## config.mk

```make
export PLATFORM = asap7
export DESIGN_NAME = adc_frame_assembler
export DESIGN_NICKNAME = d
export VERILOG_FILES = /design/src/rtl/acoustics_pkg.sv /design/src/rtl/sync_fifo.sv /design/src/rtl/adc_frame_assembler.sv
export SDC_FILE = /design/constraint.sdc
export NUM_CORES = 1
export LEC_CHECK = 0
export CORE_UTILIZATION = 25
export CORNER = BC
export DETAILED_ROUTE_END_ITERATION = 7
export DONT_BUFFER_PORTS = 1
export GPL_TIMING_DRIVEN = 0
export PLACE_DENSITY_LB_ADDON = 0.05
export SETUP_SLACK_MARGIN = 5.0
export SYNTH_ARGS = -nofsm -noshare
export SYNTH_HDL_FRONTEND = slang
export SYNTH_SLANG_ARGS = --single-unit
```

## constraint.sdc

```tcl
# times in ps, capacitances in fF
create_clock -name clk -period 600 [get_ports clk]
set_input_delay 60 -clock clk [delete_from_list [all_inputs] [get_ports clk]]
set_output_delay 60 -clock clk [all_outputs]
set_load 5 [all_outputs]
```

## src/rtl/acoustics_pkg.sv

```systemverilog
// Shared types and constants for the hydrophone acquisition path.
package acoustics_pkg;

    localparam int N_CH   = 4;
    localparam int DATA_W = 12;
    localparam int TS_W   = 32;

    typedef logic [DATA_W-1:0] sample_t;

    // One assembled frame. Channel k lands at bits [k*DATA_W +: DATA_W] of data,
    // which matches the in_data / out_data packing.
    typedef struct packed {
        logic [TS_W-1:0]         ts;
        logic [N_CH-1:0]         missing;
        sample_t [N_CH-1:0]      data;
    } frame_t;

    typedef enum logic {
        IDLE    = 1'b0,
        COLLECT = 1'b1
    } asm_state_t;

endpackage

```

## src/rtl/sync_fifo.sv

```systemverilog
// First-word-fall-through synchronous FIFO. The head entry is visible on
// pop_data_o whenever empty_o is low. A push into a full FIFO is accepted
// only if a pop happens in the same cycle.
module sync_fifo #(
    parameter int WIDTH = 8,
    parameter int DEPTH = 16
) (
    input  logic             clk,
    input  logic             reset_n,
    input  logic             push_i,
    input  logic [WIDTH-1:0] push_data_i,
    input  logic             pop_i,
    output logic [WIDTH-1:0] pop_data_o,
    output logic             full_o,
    output logic             empty_o
);

    localparam int AW = $clog2(DEPTH);

    logic [WIDTH-1:0] mem_q [DEPTH];
    logic [AW-1:0]    wr_ptr_q;
    logic [AW-1:0]    rd_ptr_q;
    logic [AW:0]      count_q;
    logic             push_ok;
    logic             pop_ok;

    assign full_o     = (count_q == (AW+1)'(DEPTH));
    assign empty_o    = (count_q == '0);
    assign pop_ok     = pop_i & ~empty_o;
    assign push_ok    = push_i & (~full_o | pop_ok);
    assign pop_data_o = mem_q[rd_ptr_q];

    // Storage array: written on accepted pushes, never reset.
    always_ff @(posedge clk) begin
        if (push_ok) begin
            mem_q[wr_ptr_q] <= push_data_i;
        end
    end

    // Pointer and occupancy bookkeeping; pointers wrap since DEPTH is a power of two.
    always_ff @(posedge clk) begin
        if (!reset_n) begin
            wr_ptr_q <= '0;
            rd_ptr_q <= '0;
            count_q  <= '0;
        end else begin
            if (push_ok) wr_ptr_q <= wr_ptr_q + AW'(1);
            if (pop_ok)  rd_ptr_q <= rd_ptr_q + AW'(1);
            case ({push_ok, pop_ok})
                2'b10:   count_q <= count_q + (AW+1)'(1);
                2'b01:   count_q <= count_q - (AW+1)'(1);
                default: count_q <= count_q;
            endcase
        end
    end

endmodule

```

## src/rtl/adc_frame_assembler.sv

```systemverilog
// Gathers one sample per hydrophone channel into an indexed frame, force-closes
// frames whose channels stall, and queues finished frames for the DSP/DMA stage.
module adc_frame_assembler
    import acoustics_pkg::*;
#(
    parameter int TIMEOUT    = 24,
    parameter int FIFO_DEPTH = 16
) (
    input  logic                   clk,
    input  logic                   reset_n,
    input  logic                   enable,
    input  logic [N_CH*DATA_W-1:0] in_data,
    input  logic [N_CH-1:0]        in_valid,
    output logic [N_CH*DATA_W-1:0] out_data,
    output logic [TS_W-1:0]        out_ts,
    output logic [N_CH-1:0]        out_missing,
    output logic                   out_valid,
    input  logic                   out_ready,
    output logic                   overflow,
    output logic                   dup_err,
    input  logic                   clear_err,
    output logic [15:0]            drop_count
);

    localparam int TMR_W = $clog2(TIMEOUT + 1);

    asm_state_t          state_q, state_d;
    logic [N_CH-1:0]     mask_q, mask_d, mask_now;
    logic [TMR_W-1:0]    timer_q, timer_d, timer_now;
    sample_t [N_CH-1:0]  data_q, data_d, data_now;
    sample_t [N_CH-1:0]  in_sample;
    logic [TS_W-1:0]     idx_q, idx_d;
    logic                overflow_q, overflow_d;
    logic                dup_q, dup_d;
    logic [15:0]         drop_q, drop_d;
    logic                close, dup_evt, drop;
    frame_t              frame_w, head;
    logic                fifo_full, fifo_empty, pop;

    genvar gi;
    generate
        for (gi = 0; gi < N_CH; gi++) begin : g_unpack
            assign in_sample[gi] = in_data[gi*DATA_W +: DATA_W];
        end
    endgenerate

    // Frame collection FSM: capture strobes, detect duplicates, decide when to close.
    always_comb begin
        state_d   = state_q;
        mask_d    = mask_q;
        timer_d   = timer_q;
        data_d    = data_q;
        close     = 1'b0;
        dup_evt   = 1'b0;
        mask_now  = mask_q;
        data_now  = data_q;
        timer_now = timer_q + TMR_W'(1);
        case (state_q)
            IDLE: begin
                if (enable && (|in_valid)) begin
                    // Unstrobed channels start at zero so a missing channel reads 0.
                    for (int k = 0; k < N_CH; k++) begin
                        data_now[k] = in_valid[k] ? in_sample[k] : '0;
                    end
                    mask_now = in_valid;
                    if (&mask_now) begin
                        close = 1'b1;
                    end else begin
                        state_d = COLLECT;
                        mask_d  = mask_now;
                        data_d  = data_now;
                        timer_d = '0;
                    end
                end
            end
            COLLECT: begin
                if (!enable) begin
                    // Partial frame abandoned; index stays put.
                    state_d = IDLE;
                    mask_d  = '0;
                    timer_d = '0;
                end else begin
                    for (int k = 0; k < N_CH; k++) begin
                        if (in_valid[k] && !mask_q[k]) data_now[k] = in_sample[k];
                    end
                    dup_evt  = |(in_valid & mask_q);
                    mask_now = mask_q | in_valid;
                    // timer_now counts cycles since the opening cycle.
                    if ((&mask_now) || (timer_now == TMR_W'(TIMEOUT - 1))) begin
                        close   = 1'b1;
                        state_d = IDLE;
                        mask_d  = '0;
                        timer_d = '0;
                    end else begin
                        mask_d  = mask_now;
                        data_d  = data_now;
                        timer_d = timer_now;
                    end
                end
            end
            default: begin
                state_d = IDLE;
                mask_d  = '0;
                timer_d = '0;
            end
        endcase
    end

    assign frame_w.ts      = idx_q;
    assign frame_w.missing = ~mask_now;
    assign frame_w.data    = data_now;

    assign pop  = ~fifo_empty & out_ready;
    assign drop = close & fifo_full & ~pop;

    // Frame index and sticky error flags; a set event beats clear_err.
    always_comb begin
        idx_d      = close ? idx_q + TS_W'(1) : idx_q;
        overflow_d = drop ? 1'b1 : (clear_err ? 1'b0 : overflow_q);
        dup_d      = dup_evt ? 1'b1 : (clear_err ? 1'b0 : dup_q);
        drop_d     = (drop && (drop_q != 16'hFFFF)) ? drop_q + 16'd1 : drop_q;
    end

    // State registers.
    always_ff @(posedge clk) begin
        if (!reset_n) begin
            state_q    <= IDLE;
            mask_q     <= '0;
            timer_q    <= '0;
            data_q     <= '0;
            idx_q      <= '0;
            overflow_q <= 1'b0;
            dup_q      <= 1'b0;
            drop_q     <= '0;
        end else begin
            state_q    <= state_d;
            mask_q     <= mask_d;
            timer_q    <= timer_d;
            data_q     <= data_d;
            idx_q      <= idx_d;
            overflow_q <= overflow_d;
            dup_q      <= dup_d;
            drop_q     <= drop_d;
        end
    end

    sync_fifo #(
        .WIDTH ($bits(frame_t)),
        .DEPTH (FIFO_DEPTH)
    ) u_fifo (
        .clk         (clk),
        .reset_n     (reset_n),
        .push_i      (close),
        .push_data_i (frame_w),
        .pop_i       (pop),
        .pop_data_o  (head),
        .full_o      (fifo_full),
        .empty_o     (fifo_empty)
    );

    // Head fields are zeroed when nothing is queued.
    assign out_valid   = ~fifo_empty;
    assign out_data    = out_valid ? head.data    : '0;
    assign out_ts      = out_valid ? head.ts      : '0;
    assign out_missing = out_valid ? head.missing : '0;
    assign overflow    = overflow_q;
    assign dup_err     = dup_q;
    assign drop_count  = drop_q;

endmodule

```

# After elaboration in Yosys (flattened, before gate mapping)
# Memory sizes are Yosys's and may differ from the RTL's. A register that Yosys moved wholly into a read port is not among the register bits.
# Cells that the tools add are included.
classes:
  mul: 0
  n_mux: 52
  addsub: 7
  n_eq_ne: 9
  n_shift: 0
  bitwise_logic: 13
  n_reduce_logical: 21
  n_div: 0
  magnitude_cmp: 0
op_table:
  columns: ["cell", "count"]
  rows:
  - ["48-bit 2-to-1 mux", 7]
  - ["48-bit one-hot mux with 2 select lines", 2]
  - ["12-bit 2-to-1 mux", 8]
  - ["4-bit 2-to-1 mux", 9]
  - ["32-bit by 1-bit adder with 32-bit output (second input constant)", 1]
  - ["32-bit 2-to-1 mux", 1]
  - ["5-bit 2-to-1 mux", 4]
  - ["5-bit one-hot mux with 2 select lines", 2]
  - ["16-bit by 1-bit adder with 16-bit output (second input constant)", 1]
  - ["16-bit inequality test (second input constant)", 1]
  - ["4-bit one-hot mux with 2 select lines", 2]
  - ["1-bit 2-to-1 mux", 15]
  - ["4-bit AND reduction", 3]
  - ["5-bit by 1-bit adder with 5-bit output (second input constant)", 2]
  - ["5-bit equality test (second input constant)", 2]
  - ["4-bit by 1-bit adder with 4-bit output (second input constant)", 2]
  - ["2-bit inequality test (second input constant)", 4]
  - ["4-bit OR reduction", 2]
  - ["1-bit logical AND", 6]
  - ["2-bit nonzero test", 3]
  - ["1-bit AND", 5]
  - ["5-bit logical NOT", 1]
  - ["5-bit by 1-bit subtractor with 5-bit output (second input constant)", 1]
  - ["4-bit AND", 1]
  - ["other kinds (10)", 17]
totals:
  romBits: 0
  inputBits: 57
  reg_bits: 121
  mem_count: 1
  mem_bits_rw: 1344
  latch_bits: 0
  output_inout_bits: 103
  word_cells: 117
mem_list:
  columns: ["name", "depth", "word_bits", "rd", "rd_ports_with_merged_regs", "wr", "line", "rtl"]
  rows:
  - ["u_fifo.mem_q", 16, 84, 1, 1, 1, "sync_fifo.sv:20", "logic [WIDTH-1:0] mem_q [DEPTH];"]

# Depth between registers and ports, before layout
# Gate-level depths: netlist of run 1.
depth:
  ltp_word: 9
  depth_mapped: 13

# Hierarchy
# From an unflattened synthesis of run 1, not the netlist that was laid out.
hier_totals:
  cells_unflattened: 8280
  hier_area_um2: 1036.201
modules_own_cells:
  columns: ["mod", "area_each_um2", "cells_each", "instances", "seq_area_each_um2"]
  rows:
  - ["sync_fifo", 927.871, 7334, 1, 396.868]
  - ["adc_frame_assembler", 108.329, 946, 1, 31.493]

# Least setup slack after synthesis of run 1
# Ideal clock, no wire load.
synth_timing:
  path_kind: "input to register"
  startpoint: "input enable"
  endpoint: "register u_fifo.count_q[3]"
  arrival_ps: 299.2
  n_path_buf: 2
  path_stages: 13
  setup_slack_ps: 285.8
  cell_sequence: "BUFx4f -> INVx1 -> OR4x1 -> OA21x2 -> BUFx3 -> AND3x1 -> FAx1 -> INVx1 -> FAx1 -> AOI21x1 -> AO32x1 -> XNOR2x2 -> AND2x2"
synth_between:
  elab_chain_len: 6
  word_cells_on_any_way: 9
synth_rtl:
  columns: ["element", "line", "rtl"]
  rows:
  - ["from (decl)", "adc_frame_assembler.sv:11", "input logic enable,"]
  - ["1-bit logical AND", "adc_frame_assembler.sv:60", "if (enable && (|in_valid)) begin"]
  - ["1-bit 2-to-1 mux", "adc_frame_assembler.sv:60", null]
  - ["1-bit one-hot mux with 2 select lines *", "adc_frame_assembler.sv:58", "case (state_q)"]
  - ["1-bit AND *", "sync_fifo.sv:30", "assign push_ok = push_i & (~full_o | pop_ok);"]
  - ["2-bit by 1-bit equality test with 1-bit output or 2-bit equality test (tied branches)", "sync_fifo.sv:49", "case ({push_ok, pop_ok})"]
  - ["5-bit one-hot mux with 2 select lines or 2-bit nonzero test (tied branches)", null, null]
  - ["to (signal assigned)", "sync_fifo.sv:50", "2'b10: count_q <= count_q + (AW+1)'(1);"]
  - ["to (signal assigned)", "sync_fifo.sv:51", "2'b01: count_q <= count_q - (AW+1)'(1);"]
  - ["to (signal assigned)", "sync_fifo.sv:52", "default: count_q <= count_q;"]
  - ["to (decl)", "sync_fifo.sv:23", "logic [AW:0] count_q;"]
# Every way passes the cells marked *; elsewhere a longest branch is shown, timed or not.
# A chain may end at the register's enable or synchronous reset.

==> results of run 1 <==
-- worst max-delay path by stage --
stage          slack [ps]                end  startpoint
2_1_floorplan         286  u_fifo.count_q[3]      enable
3_3_place_gp          145       out_data[10]   flip-flop
3_5_place_dp          145       out_data[10]   flip-flop
4_1_cts                17        out_data[4]   flip-flop
5_1_grt                15        out_data[4]   flip-flop
6_report               48        out_data[4]   flip-flop
-- final cells by class --
| class | instances | area (um^2) |
|---|---|---|
| fillers | 18612 | 2984 |
| multi-input cells | 5166 | 509.6 |
| flip-flops and latches | 1469 | 428.4 |
| plain buffers | 763 | 61.16 |
| clock buffers | 153 | 48.90 |
| inverters | 627 | 27.50 |
| well taps | 713 | 20.79 |
| repair buffers | 228 | 16.62 |
| clock inverters | 12 | 1.283 |
-- critical path, cell delays in order (launching register included) --
cell	delay (ps)
DFFHQNx1	36
BUFx2	24
BUFx2	36
BUFx2	50
BUFx2	52
BUFx2	45
NAND2x1	9
OA211x2	29
OA211x2	28
OA21x2	29
-- per-layer routing --
metal  global-route usage, %  wire length, um  up-vias  share of wire, %
M6                   0.04642               21        0             0.044
M2                     30.85            20890    48876                43
M1                         -                -    27370                 -
M7                         0                0        -                 0
M4                     3.853             3746      389               7.8
M3                     25.85            22880     4404                47
M5                     1.229              703       10               1.5
-- cells in the final DEF (no fill, tap or decap), drive strengths merged, types with 229 or more instances in the layout --
master and n:
INV 638, OR3 229, NAND2 1040, AOI21 344, BUF 1144, OA211 739
AND2 662, DFFHQN 1469, OA21 770, AO21 543, NOR2 254
-- synth_stat cells (all sizes together) (12+ instances only) --
library cell	count
AND3	68
OA21	770
AO221	70
AOI21	344
INV	627
OR3	229
BUF	763
NAND2	1040
OAI21	169
OR2	171
XOR2	15
OA211	739
XNOR2	12
OR4	25
AND2	662
DFFHQN	1469
AO22	31
AO21	543
NOR2	254
-- through the flow --
stage / area (um^2) / hold slack (ps)
global placement: 1047 / 35.37
CTS: 1114 / 0.2201
floorplan: 1027 / 34.64
finish: 1114 / 22.65
global route: 1114 / 15.20
detailed placement: 1047 / 35.77
-- sequential cells by signal, indices dropped and copies added (netlist names), named ones only --
name / cells
dup_err: 1
drop_count: 16
u_fifo.wr_ptr_q: 4
u_fifo.mem_q: 1344
timer_q: 5
idx_q: 32
overflow: 1
u_fifo.rd_ptr_q: 4
state_q: 1
data_q: 48
u_fifo.count_q: 5
mask_q: 4
-- power by group --
group / internal [mW] / leakage (nW) / switching, mW
logic: 1.82 / 551 / 2.94
registers: 3.97 / 214 / 0.150
clock network: 2.41 / 50.2 / 1.52
-- cells by family after synthesis --
| kind of cell | after synthesis |
|---|---|
| fa+ha+maj | 2 |
| buf+inv | 1390 |
| compound gates | 2670 |
| flops | 1469 |
| simple gates | 2467 |
| xor+xnor | 27 |
==> impl_metrics.tcl, run 1 <==
set metrics [dict create \
    outcome "complete, no violations" \
    postRouteWirelength_mm 48.24 \
    drtIter0Drc 1468 \
    final.period_utilization_pct 91.92 \
    finalSetupViolations 0 \
    io_buffers 0 \
    clkSinkCount 1469 \
    finalWorstSetupSlack_ps 48.47 \
    postCtsSetupRepairBufs 0 \
    max_freq_mhz 1813 \
    clockBufferDepth 4 \
    utilization_pct 27.19 \
    synth_xor_area_share_pct 0.4218 \
    area_delta_synth_final_pct 8.532 \
    synthAdderAreaFrac_pct 0.03977 \
    grt.total_usage_pct 12.73 \
    drc_errors 0 \
    synth_top_area_share_pct 41.73 \
    hpwl_mm 34.53 \
    drtPass1Iterations 6 \
    min_to "u_fifo.mem_q[0][22]" \
    drv_slew 0 \
    synth_comb_area_leader "compound AO/OA/AOI/OAI gates" \
    boundaryPins 160 \
    ff2ff_path_depth 11 \
    synth-compound-area-share_pct 28.05 \
    dp_slack_ps 145.1 \
    critPathCaptureType "output port" \
    synth-simple-area-share_pct 21.13 \
    rsz0062_at_grt "false" \
    instances_no_fill 9131 \
    synth-seq-cells 1469 \
    cellLeakagePower_nw 815.4 \
    ir_drop_v 0.003406 \
    syn_inst 8025 \
    min_from "in_data[22]" \
    cts_root_buffer "BUFx16f" \
    drive_gt1_share_pct 42.77 \
    syn_area_per_cell_um2 0.1279 \
    core_um2 4098 \
    ys_warn_count 1 \
    row_count 237 \
    path_class "reg2out" \
    via_per_inst 8.876 \
    seq_area_frac_synth_pct 41.73 \
    r2r_setup_slack_ps 166 \
    synth_nets 8084 \
    hp-class "in2reg" \
    die_w_um 66.08 \
    hold_depth 5 \
    cts-buffers-inserted 94 \
    wire_per_inst_um 5.283 \
    cts_hold_buf 228 \
    cts_max_level 3 \
    drtAntennaViolNets 0 \
    clk_pin_slew_ps 19 \
    start_util_pct 25.05 \
    syn_area_um2 1027 \
    insertion_delay_ps 102 \
    drv_cap 0 \
    nets 8408 \
    path_max_fanout 10 \
    dp.cells 8738 \
    p_per_area_nw_per_um2 11500 \
    skew_ps 12.82 \
    final.min_clock_period_ps 551.5 \
    worstPathRequired_ps 540 \
    p_total_mw 12.81 \
    yosysTopAreaCell "DFFHQNx1" \
    synth_area_leaders "DFFHQNx1 (42%), NAND2x1 (8.9%), OA211x2 (8.4%), OA21x2 (7.7%), AND2x2 (5.6%)" \
    cts_tree "done" \
    hold_viol_final 0 \
    startpoint_type "flip-flop" \
    gp_congestion 0.5959 \
    r2r_start "state_q" \
    grt_max_degree 22 \
    synthFlopType "DFFHQNx1" \
    ys_types 39 \
    grt_overflow 0 \
    vias 81049 \
    cp.arrival_ps 492 \
    ctsResizeCount 0 \
    n_antenna_cell 0 \
    tns_ps 0 \
    die_h_um 66.08 \
    grt_pass1_wl_mm 60.58 \
    r2r-end "u_fifo.mem_q[13][32]" \
    first_global_vias 65539 \
    dieArea_um2 4367 \
    postSynth.asyncResetShare_pct 0 \
    tightest_slew_ps 155.2 \
    max_slew_margin_pct 51.50 \
]
(Power assumes the default switching activity.)
==> inputs of run 2 (changes only) <==
CTS_CLUSTER_DIAMETER = 8   (was not set)
HOLD_SLACK_MARGIN = 15.0   (was not set)
PLACE_DENSITY_LB_ADDON = not set   (was 0.05)
==> run 2 against run 1 <==
  * Sequential power is essentially flat
  * Critical path depth is the same
  * Cell area grew 1.4%
  * Register-to-register slack gained 66 ps
  * Flip-flop and latch count is the same
  * Clock skew grew 3.4 ps
  * Die area is the same
  * Clock power grew 14%
  * Core utilization grew 0.37 points
  * Critical endpoint is now out_data[24]
==> impl_metrics.tcl, run 2 (synthesis results as in run 1) <==
set metrics [dict create \
    outcome "complete, no violations" \
    skew_ps 16.20 \
    max_freq_mhz 1944 \
    final_common_cell "DFFHQNx1" \
    gp_congestion 0.6316 \
    dieArea_um2 4367 \
    wl_m3_mm 17.71 \
    tns_ps 0 \
    cp.arrival_ps 454 \
    first_global_vias 64038 \
    wl_m2_mm 13.98 \
    cts_max_level 3 \
    top_regs "u_fifo.mem_q x1344, data_q x48, idx_q x32" \
    area_delta_synth_final_pct 10.03 \
    grt.total_usage_pct 10.09 \
    drtAntennaViolNets 0 \
    core_um2 4098 \
    postRouteWirelength_mm 38.47 \
    row_count 237 \
    final.period_utilization_pct 85.73 \
    vias 80760 \
    finalSetupViolations 0 \
    wl_m4_mm 5.679 \
    io_buffers 0 \
    ir_drop_v 0.004598 \
    die_w_um 66.08 \
    boundaryPins 160 \
    path_cells "BUFx2 -> BUFx2 -> BUFx2 -> BUFx2 -> BUFx2 -> NAND2x1 -> OA211x2 -> OA211x2 -> OA21x2" \
    cellLeakagePower_nw 826.4 \
    wire_per_inst_um 4.204 \
    finalWorstSetupSlack_ps 85.60 \
    via_per_inst 8.825 \
    min_from "in_data[47]" \
    die_h_um 66.08 \
    drv_slew 0 \
    n_antenna_cell 0 \
    path_max_fanout 10 \
    dpl_cell_area_um2 1047 \
    dp_slack_ps 193.3 \
    final.min_clock_period_ps 514.4 \
    r2r_start "state_q" \
    grt_max_degree 25 \
    n_fill_cell 17884 \
    drtIter0Drc 1758 \
    grt_overflow 0 \
    drive_gt1_share_pct 42.90 \
    postCtsSetupRepairBufs 0 \
    critPathCaptureType "output port" \
    critPathMostFrequentCell "BUFx2" \
    fin_area_um2 1130 \
    cts-buffers-inserted 102 \
    start_util_pct 25.05 \
    hold_viol_final 0 \
    worstPathRequired_ps 540 \
    clk_pin_slew_ps 14 \
    final_cell_mix "DFFHQNx1 (1469), NAND2x1 (1040), BUFx2 (852)" \
    hpwl_mm 27.51 \
    slowest_stage "BUFx2" \
    rsz0062_at_grt "false" \
    hp-class "in2reg" \
    drv_cap 0 \
    nets 8408 \
    slowest_delay_ps 52 \
    max_slew_margin_pct 63.90 \
    tightest_slew_ps 115.5 \
    clockBufferDepth 3 \
    path_class "reg2out" \
    drc_errors 0 \
    clkSinkCount 1469 \
    startpoint_type "flip-flop" \
    largest_reg_flops 1344 \
    cts_tree "done" \
    regMostFlops "u_fifo.mem_q" \
    grt_pass1_wl_mm 50.02 \
    insertion_delay_ps 92 \
    p_per_area_nw_per_um2 11740 \
    drtPass1Iterations 6 \
    cts_root_buffer "BUFx16f" \
    p_total_mw 13.26 \
]
## run 2: critical path: cells and delay by family (launching register included)
family / cells / cell delay (ps)
buffers and inverters: 5 / 205
AO/OA/AOI/OAI: 3 / 81
flip-flops: 1 / 37
AND/OR/NAND/NOR: 1 / 9
## run 2: per-stage QoR
stage	utilization [%]	hold slack [ps]	cells
after floorplan	-	34.64	8025
after global placement	25.56	35.39	8738
after detailed placement	25.56	35.74	8738
after CTS	27.56	15.17	9151
after global routing	27.56	26.75	9151
final	27.56	34.23	9151
## run 2: path summary, 6_finish.rpt
path | end | slack (ps) | cells past startpoint
setup / recovery | out_data[24] | 86 | 9
hold / removal | data_q[47] | 34 | 5
setup reg to reg | u_fifo.mem_q[13][33] | 231 | 11
hold reg to reg | u_fifo.mem_q[8][59] | 36 | 1
## run 2: where the power goes
part | leakage [nW] | switching, mW | internal (mW) | total (mW)
Combinational | 550 | 2.84 | 1.81 | 4.65
Sequential | 214 | 0.151 | 3.97 | 4.12
Clock | 61.6 | 1.71 | 2.78 | 4.49
## run 2: area by class of cell
| cell class | count | area (um^2) | share of cell area (%) |
|---|---|---|---|
| Multi-Input combinational cell | 5166 | 509.6 | 45.11 |
| Sequential cell | 1469 | 428.4 | 37.92 |
| Buffer | 763 | 61.16 | 5.415 |
| Clock buffer | 136 | 53.20 | 4.710 |
| Inverter | 627 | 27.50 | 2.434 |
| Tap cell | 713 | 20.79 | 1.841 |
| Timing Repair Buffer | 220 | 16.04 | 1.420 |
| Clock inverter | 57 | 12.90 | 1.142 |
## run 2: what timing repair did
item / 4_1_cts / 5_1_grt
hold buffers: 220 / 0
endpoints found under the hold margin: 378 / 0
gates resized for setup: 0 / 0
## run 2: routing by layer
layer | global-route usage [%] | share of wire, %
M7 | 0 | 0
M2 | 23.08 | 36
M4 | 4.519 | 15
M3 | 19.83 | 46
M5 | 1.817 | 2.8
M6 | 0.02251 | 0.070
==> inputs of run 3 (changes only) <==
==> constraint.sdc (replaced) <==
# times in ps, capacitances in fF
create_clock -name clk -period 600 [get_ports clk]
set_input_delay 180 -clock clk [delete_from_list [all_inputs] [get_ports clk]]
set_output_delay 180 -clock clk [all_outputs]
set_load 5 [all_outputs]
==> run 3 against run 2 <==
  * Register-to-register slack got worse by 3 ps
  * Critical path type unchanged
  * Critical path depth unchanged
  * Clock skew decreased by 0.86 ps
  * Global-route usage decreased by 0.062 points
==> impl_metrics.tcl, run 3 (synthesis results as in run 1) <==
set metrics [dict create \
    wire_per_inst_um 4.281 \
    drtAntennaViolNets 0 \
    postRouteWirelength_mm 38.23 \
    vias 79593 \
    grt_overflow 0 \
    utilization_pct 27.17 \
    grt_max_degree 25 \
    dp_slack_ps 73.29 \
    die_h_um 66.08 \
    timing.hold.ws_ps 35.80 \
    dp.cells 8738 \
    start_util_pct 25.05 \
    grtUsagem3_pct 19.61 \
    cts_max_level 3 \
    drv_cap 0 \
    clockBufferDepth 3 \
    n_antenna_cell 0 \
    finalWorstSetupSlack_ps 10.03 \
    final.min_clock_period_ps 590.0 \
    cts-buffers-inserted 102 \
    ff2ff_path_depth 11 \
    n_fill_cell 17830 \
    max_slew_margin_pct 63.26 \
    m2_usage_pct 22.89 \
    ir_drop_v 0.004588 \
    tns_ps 0 \
    area_delta_synth_final_pct 8.473 \
    final.period_utilization_pct 98.33 \
    boundaryPins 160 \
    postCtsSetupRepairBufs 0 \
    path_class "reg2out" \
    cellLeakagePower_nw 816.0 \
    drtPass1Iterations 5 \
    path_max_fanout 10 \
    gp_congestion 0.6316 \
    dieArea_um2 4367 \
    r2r_setup_slack_ps 228 \
    clkSinkCount 1469 \
    max_freq_mhz 1695 \
    final_cell_mix "DFFHQNx1 (1469), NAND2x1 (1040), OA21x2 (770)" \
    via_per_inst 8.913 \
    drive_gt1_share_pct 41.38 \
    r2r-end "u_fifo.mem_q[13][33]" \
    grt.total_usage_pct 10.02 \
    outcome "complete, no violations" \
    top_regs "u_fifo.mem_q x1344, data_q x48, idx_q x32" \
    cp.arrival_ps 410 \
    dpl_cell_area_um2 1047 \
    rsz0062_at_grt "false" \
    hp-class "reg2reg" \
    busiest_layer "M2" \
    nets 8187 \
    tightest_slew_ps 117.6 \
    r2r_start "state_q" \
    min_to "u_fifo.mem_q[8][59]" \
    use_m4_pct 4.610 \
    core_um2 4098 \
    startpoint_type "flip-flop" \
    critPathCaptureType "output port" \
    p_total_mw 13.20 \
    p_per_area_nw_per_um2 11860 \
    hold_depth 1 \
    cts_tree "done" \
    drv_slew 0 \
    io_buffers 0 \
    row_count 237 \
    finalSetupViolations 0 \
    insertion_delay_ps 91 \
    drtIter0Drc 1687 \
    cts_root_buffer "BUFx16f" \
    skew_ps 15.34 \
    grt_pass1_wl_mm 49.62 \
    hold_viol_final 0 \
    largest_reg_flops 1344 \
    clk_pin_slew_ps 17 \
    drc_errors 0 \
    first_global_vias 62910 \
    hpwl_mm 27.51 \
    regMostFlops "u_fifo.mem_q" \
    instances_no_fill 8930 \
    final_common_cell "DFFHQNx1" \
    fin_area_um2 1114 \
    min_from "u_fifo.mem_q[8][59]" \
    worstPathRequired_ps 420 \
    die_w_um 66.08 \
]
[run 3: changes by cell type in the layout (fill, tap and decap cells not counted)]
cell and change:
BUFx2 -229, BUFx3 +7, BUFx4f +1, INVx1 -1, INVx2 +1
[run 3: what timing repair did]
| item | CTS | global route |
|---|---|---|
| resized for setup | 10 | 0 |
| hold buffers | 0 | 0 |
| setup endpoints to repair | 84 | 0 |
[run 3: how the worst max path moves through the flow]
stage | startpoint | to | cells after the start | slack, ps
finish | flip-flop | out_missing[1] | 9 | 10
global route | flip-flop | out_ts[30] | 9 | 7
floorplan | enable | u_fifo.count_q[3] | 13 | 166
CTS | flip-flop | out_ts[30] | 9 | 6
global placement | flip-flop | out_data[10] | 9 | 69
detailed placement | flip-flop | out_data[10] | 9 | 73
[run 3: layout make-up]
type / count / area (um^2) / area share, %
Buffer: 762 / 61.24 / 5.499
Inverter: 627 / 27.51 / 2.471
Clock buffer: 136 / 53.20 / 4.778
Tap cell: 713 / 20.79 / 1.867
Multi-Input combinational cell: 5166 / 509.6 / 45.76
Clock inverter: 57 / 12.90 / 1.159
Sequential cell: 1469 / 428.4 / 38.47
[run 3: worst max-delay path, stage by stage, from the launching register on]
cell and delay (ps):
DFFHQNx1 37, BUFx2 23, BUFx3 31, BUFx3 33, BUFx4f 35, BUFx2 39
NAND2x1 9, OA211x2 29, OA211x2 23, OA21x2 25
[run 3: power by group]
| part | internal [mW] | total, mW | switching [mW] |
|---|---|---|---|
| Sequential | 3.97 | 4.12 | 0.151 |
| Clock | 2.78 | 4.49 | 1.71 |
| Combinational | 1.78 | 4.60 | 2.82 |
| Total | 8.52 | 13.2 | 4.68 |
[run 3: metal layers]
metal	routed length, um	part of all wire [%]	vias up
M7	0	0	-
M6	26	0.068	2
M5	1100	2.9	33
M4	5798	15	647
M3	17490	46	6409
M2	13810	36	45554
M1	-	-	26948
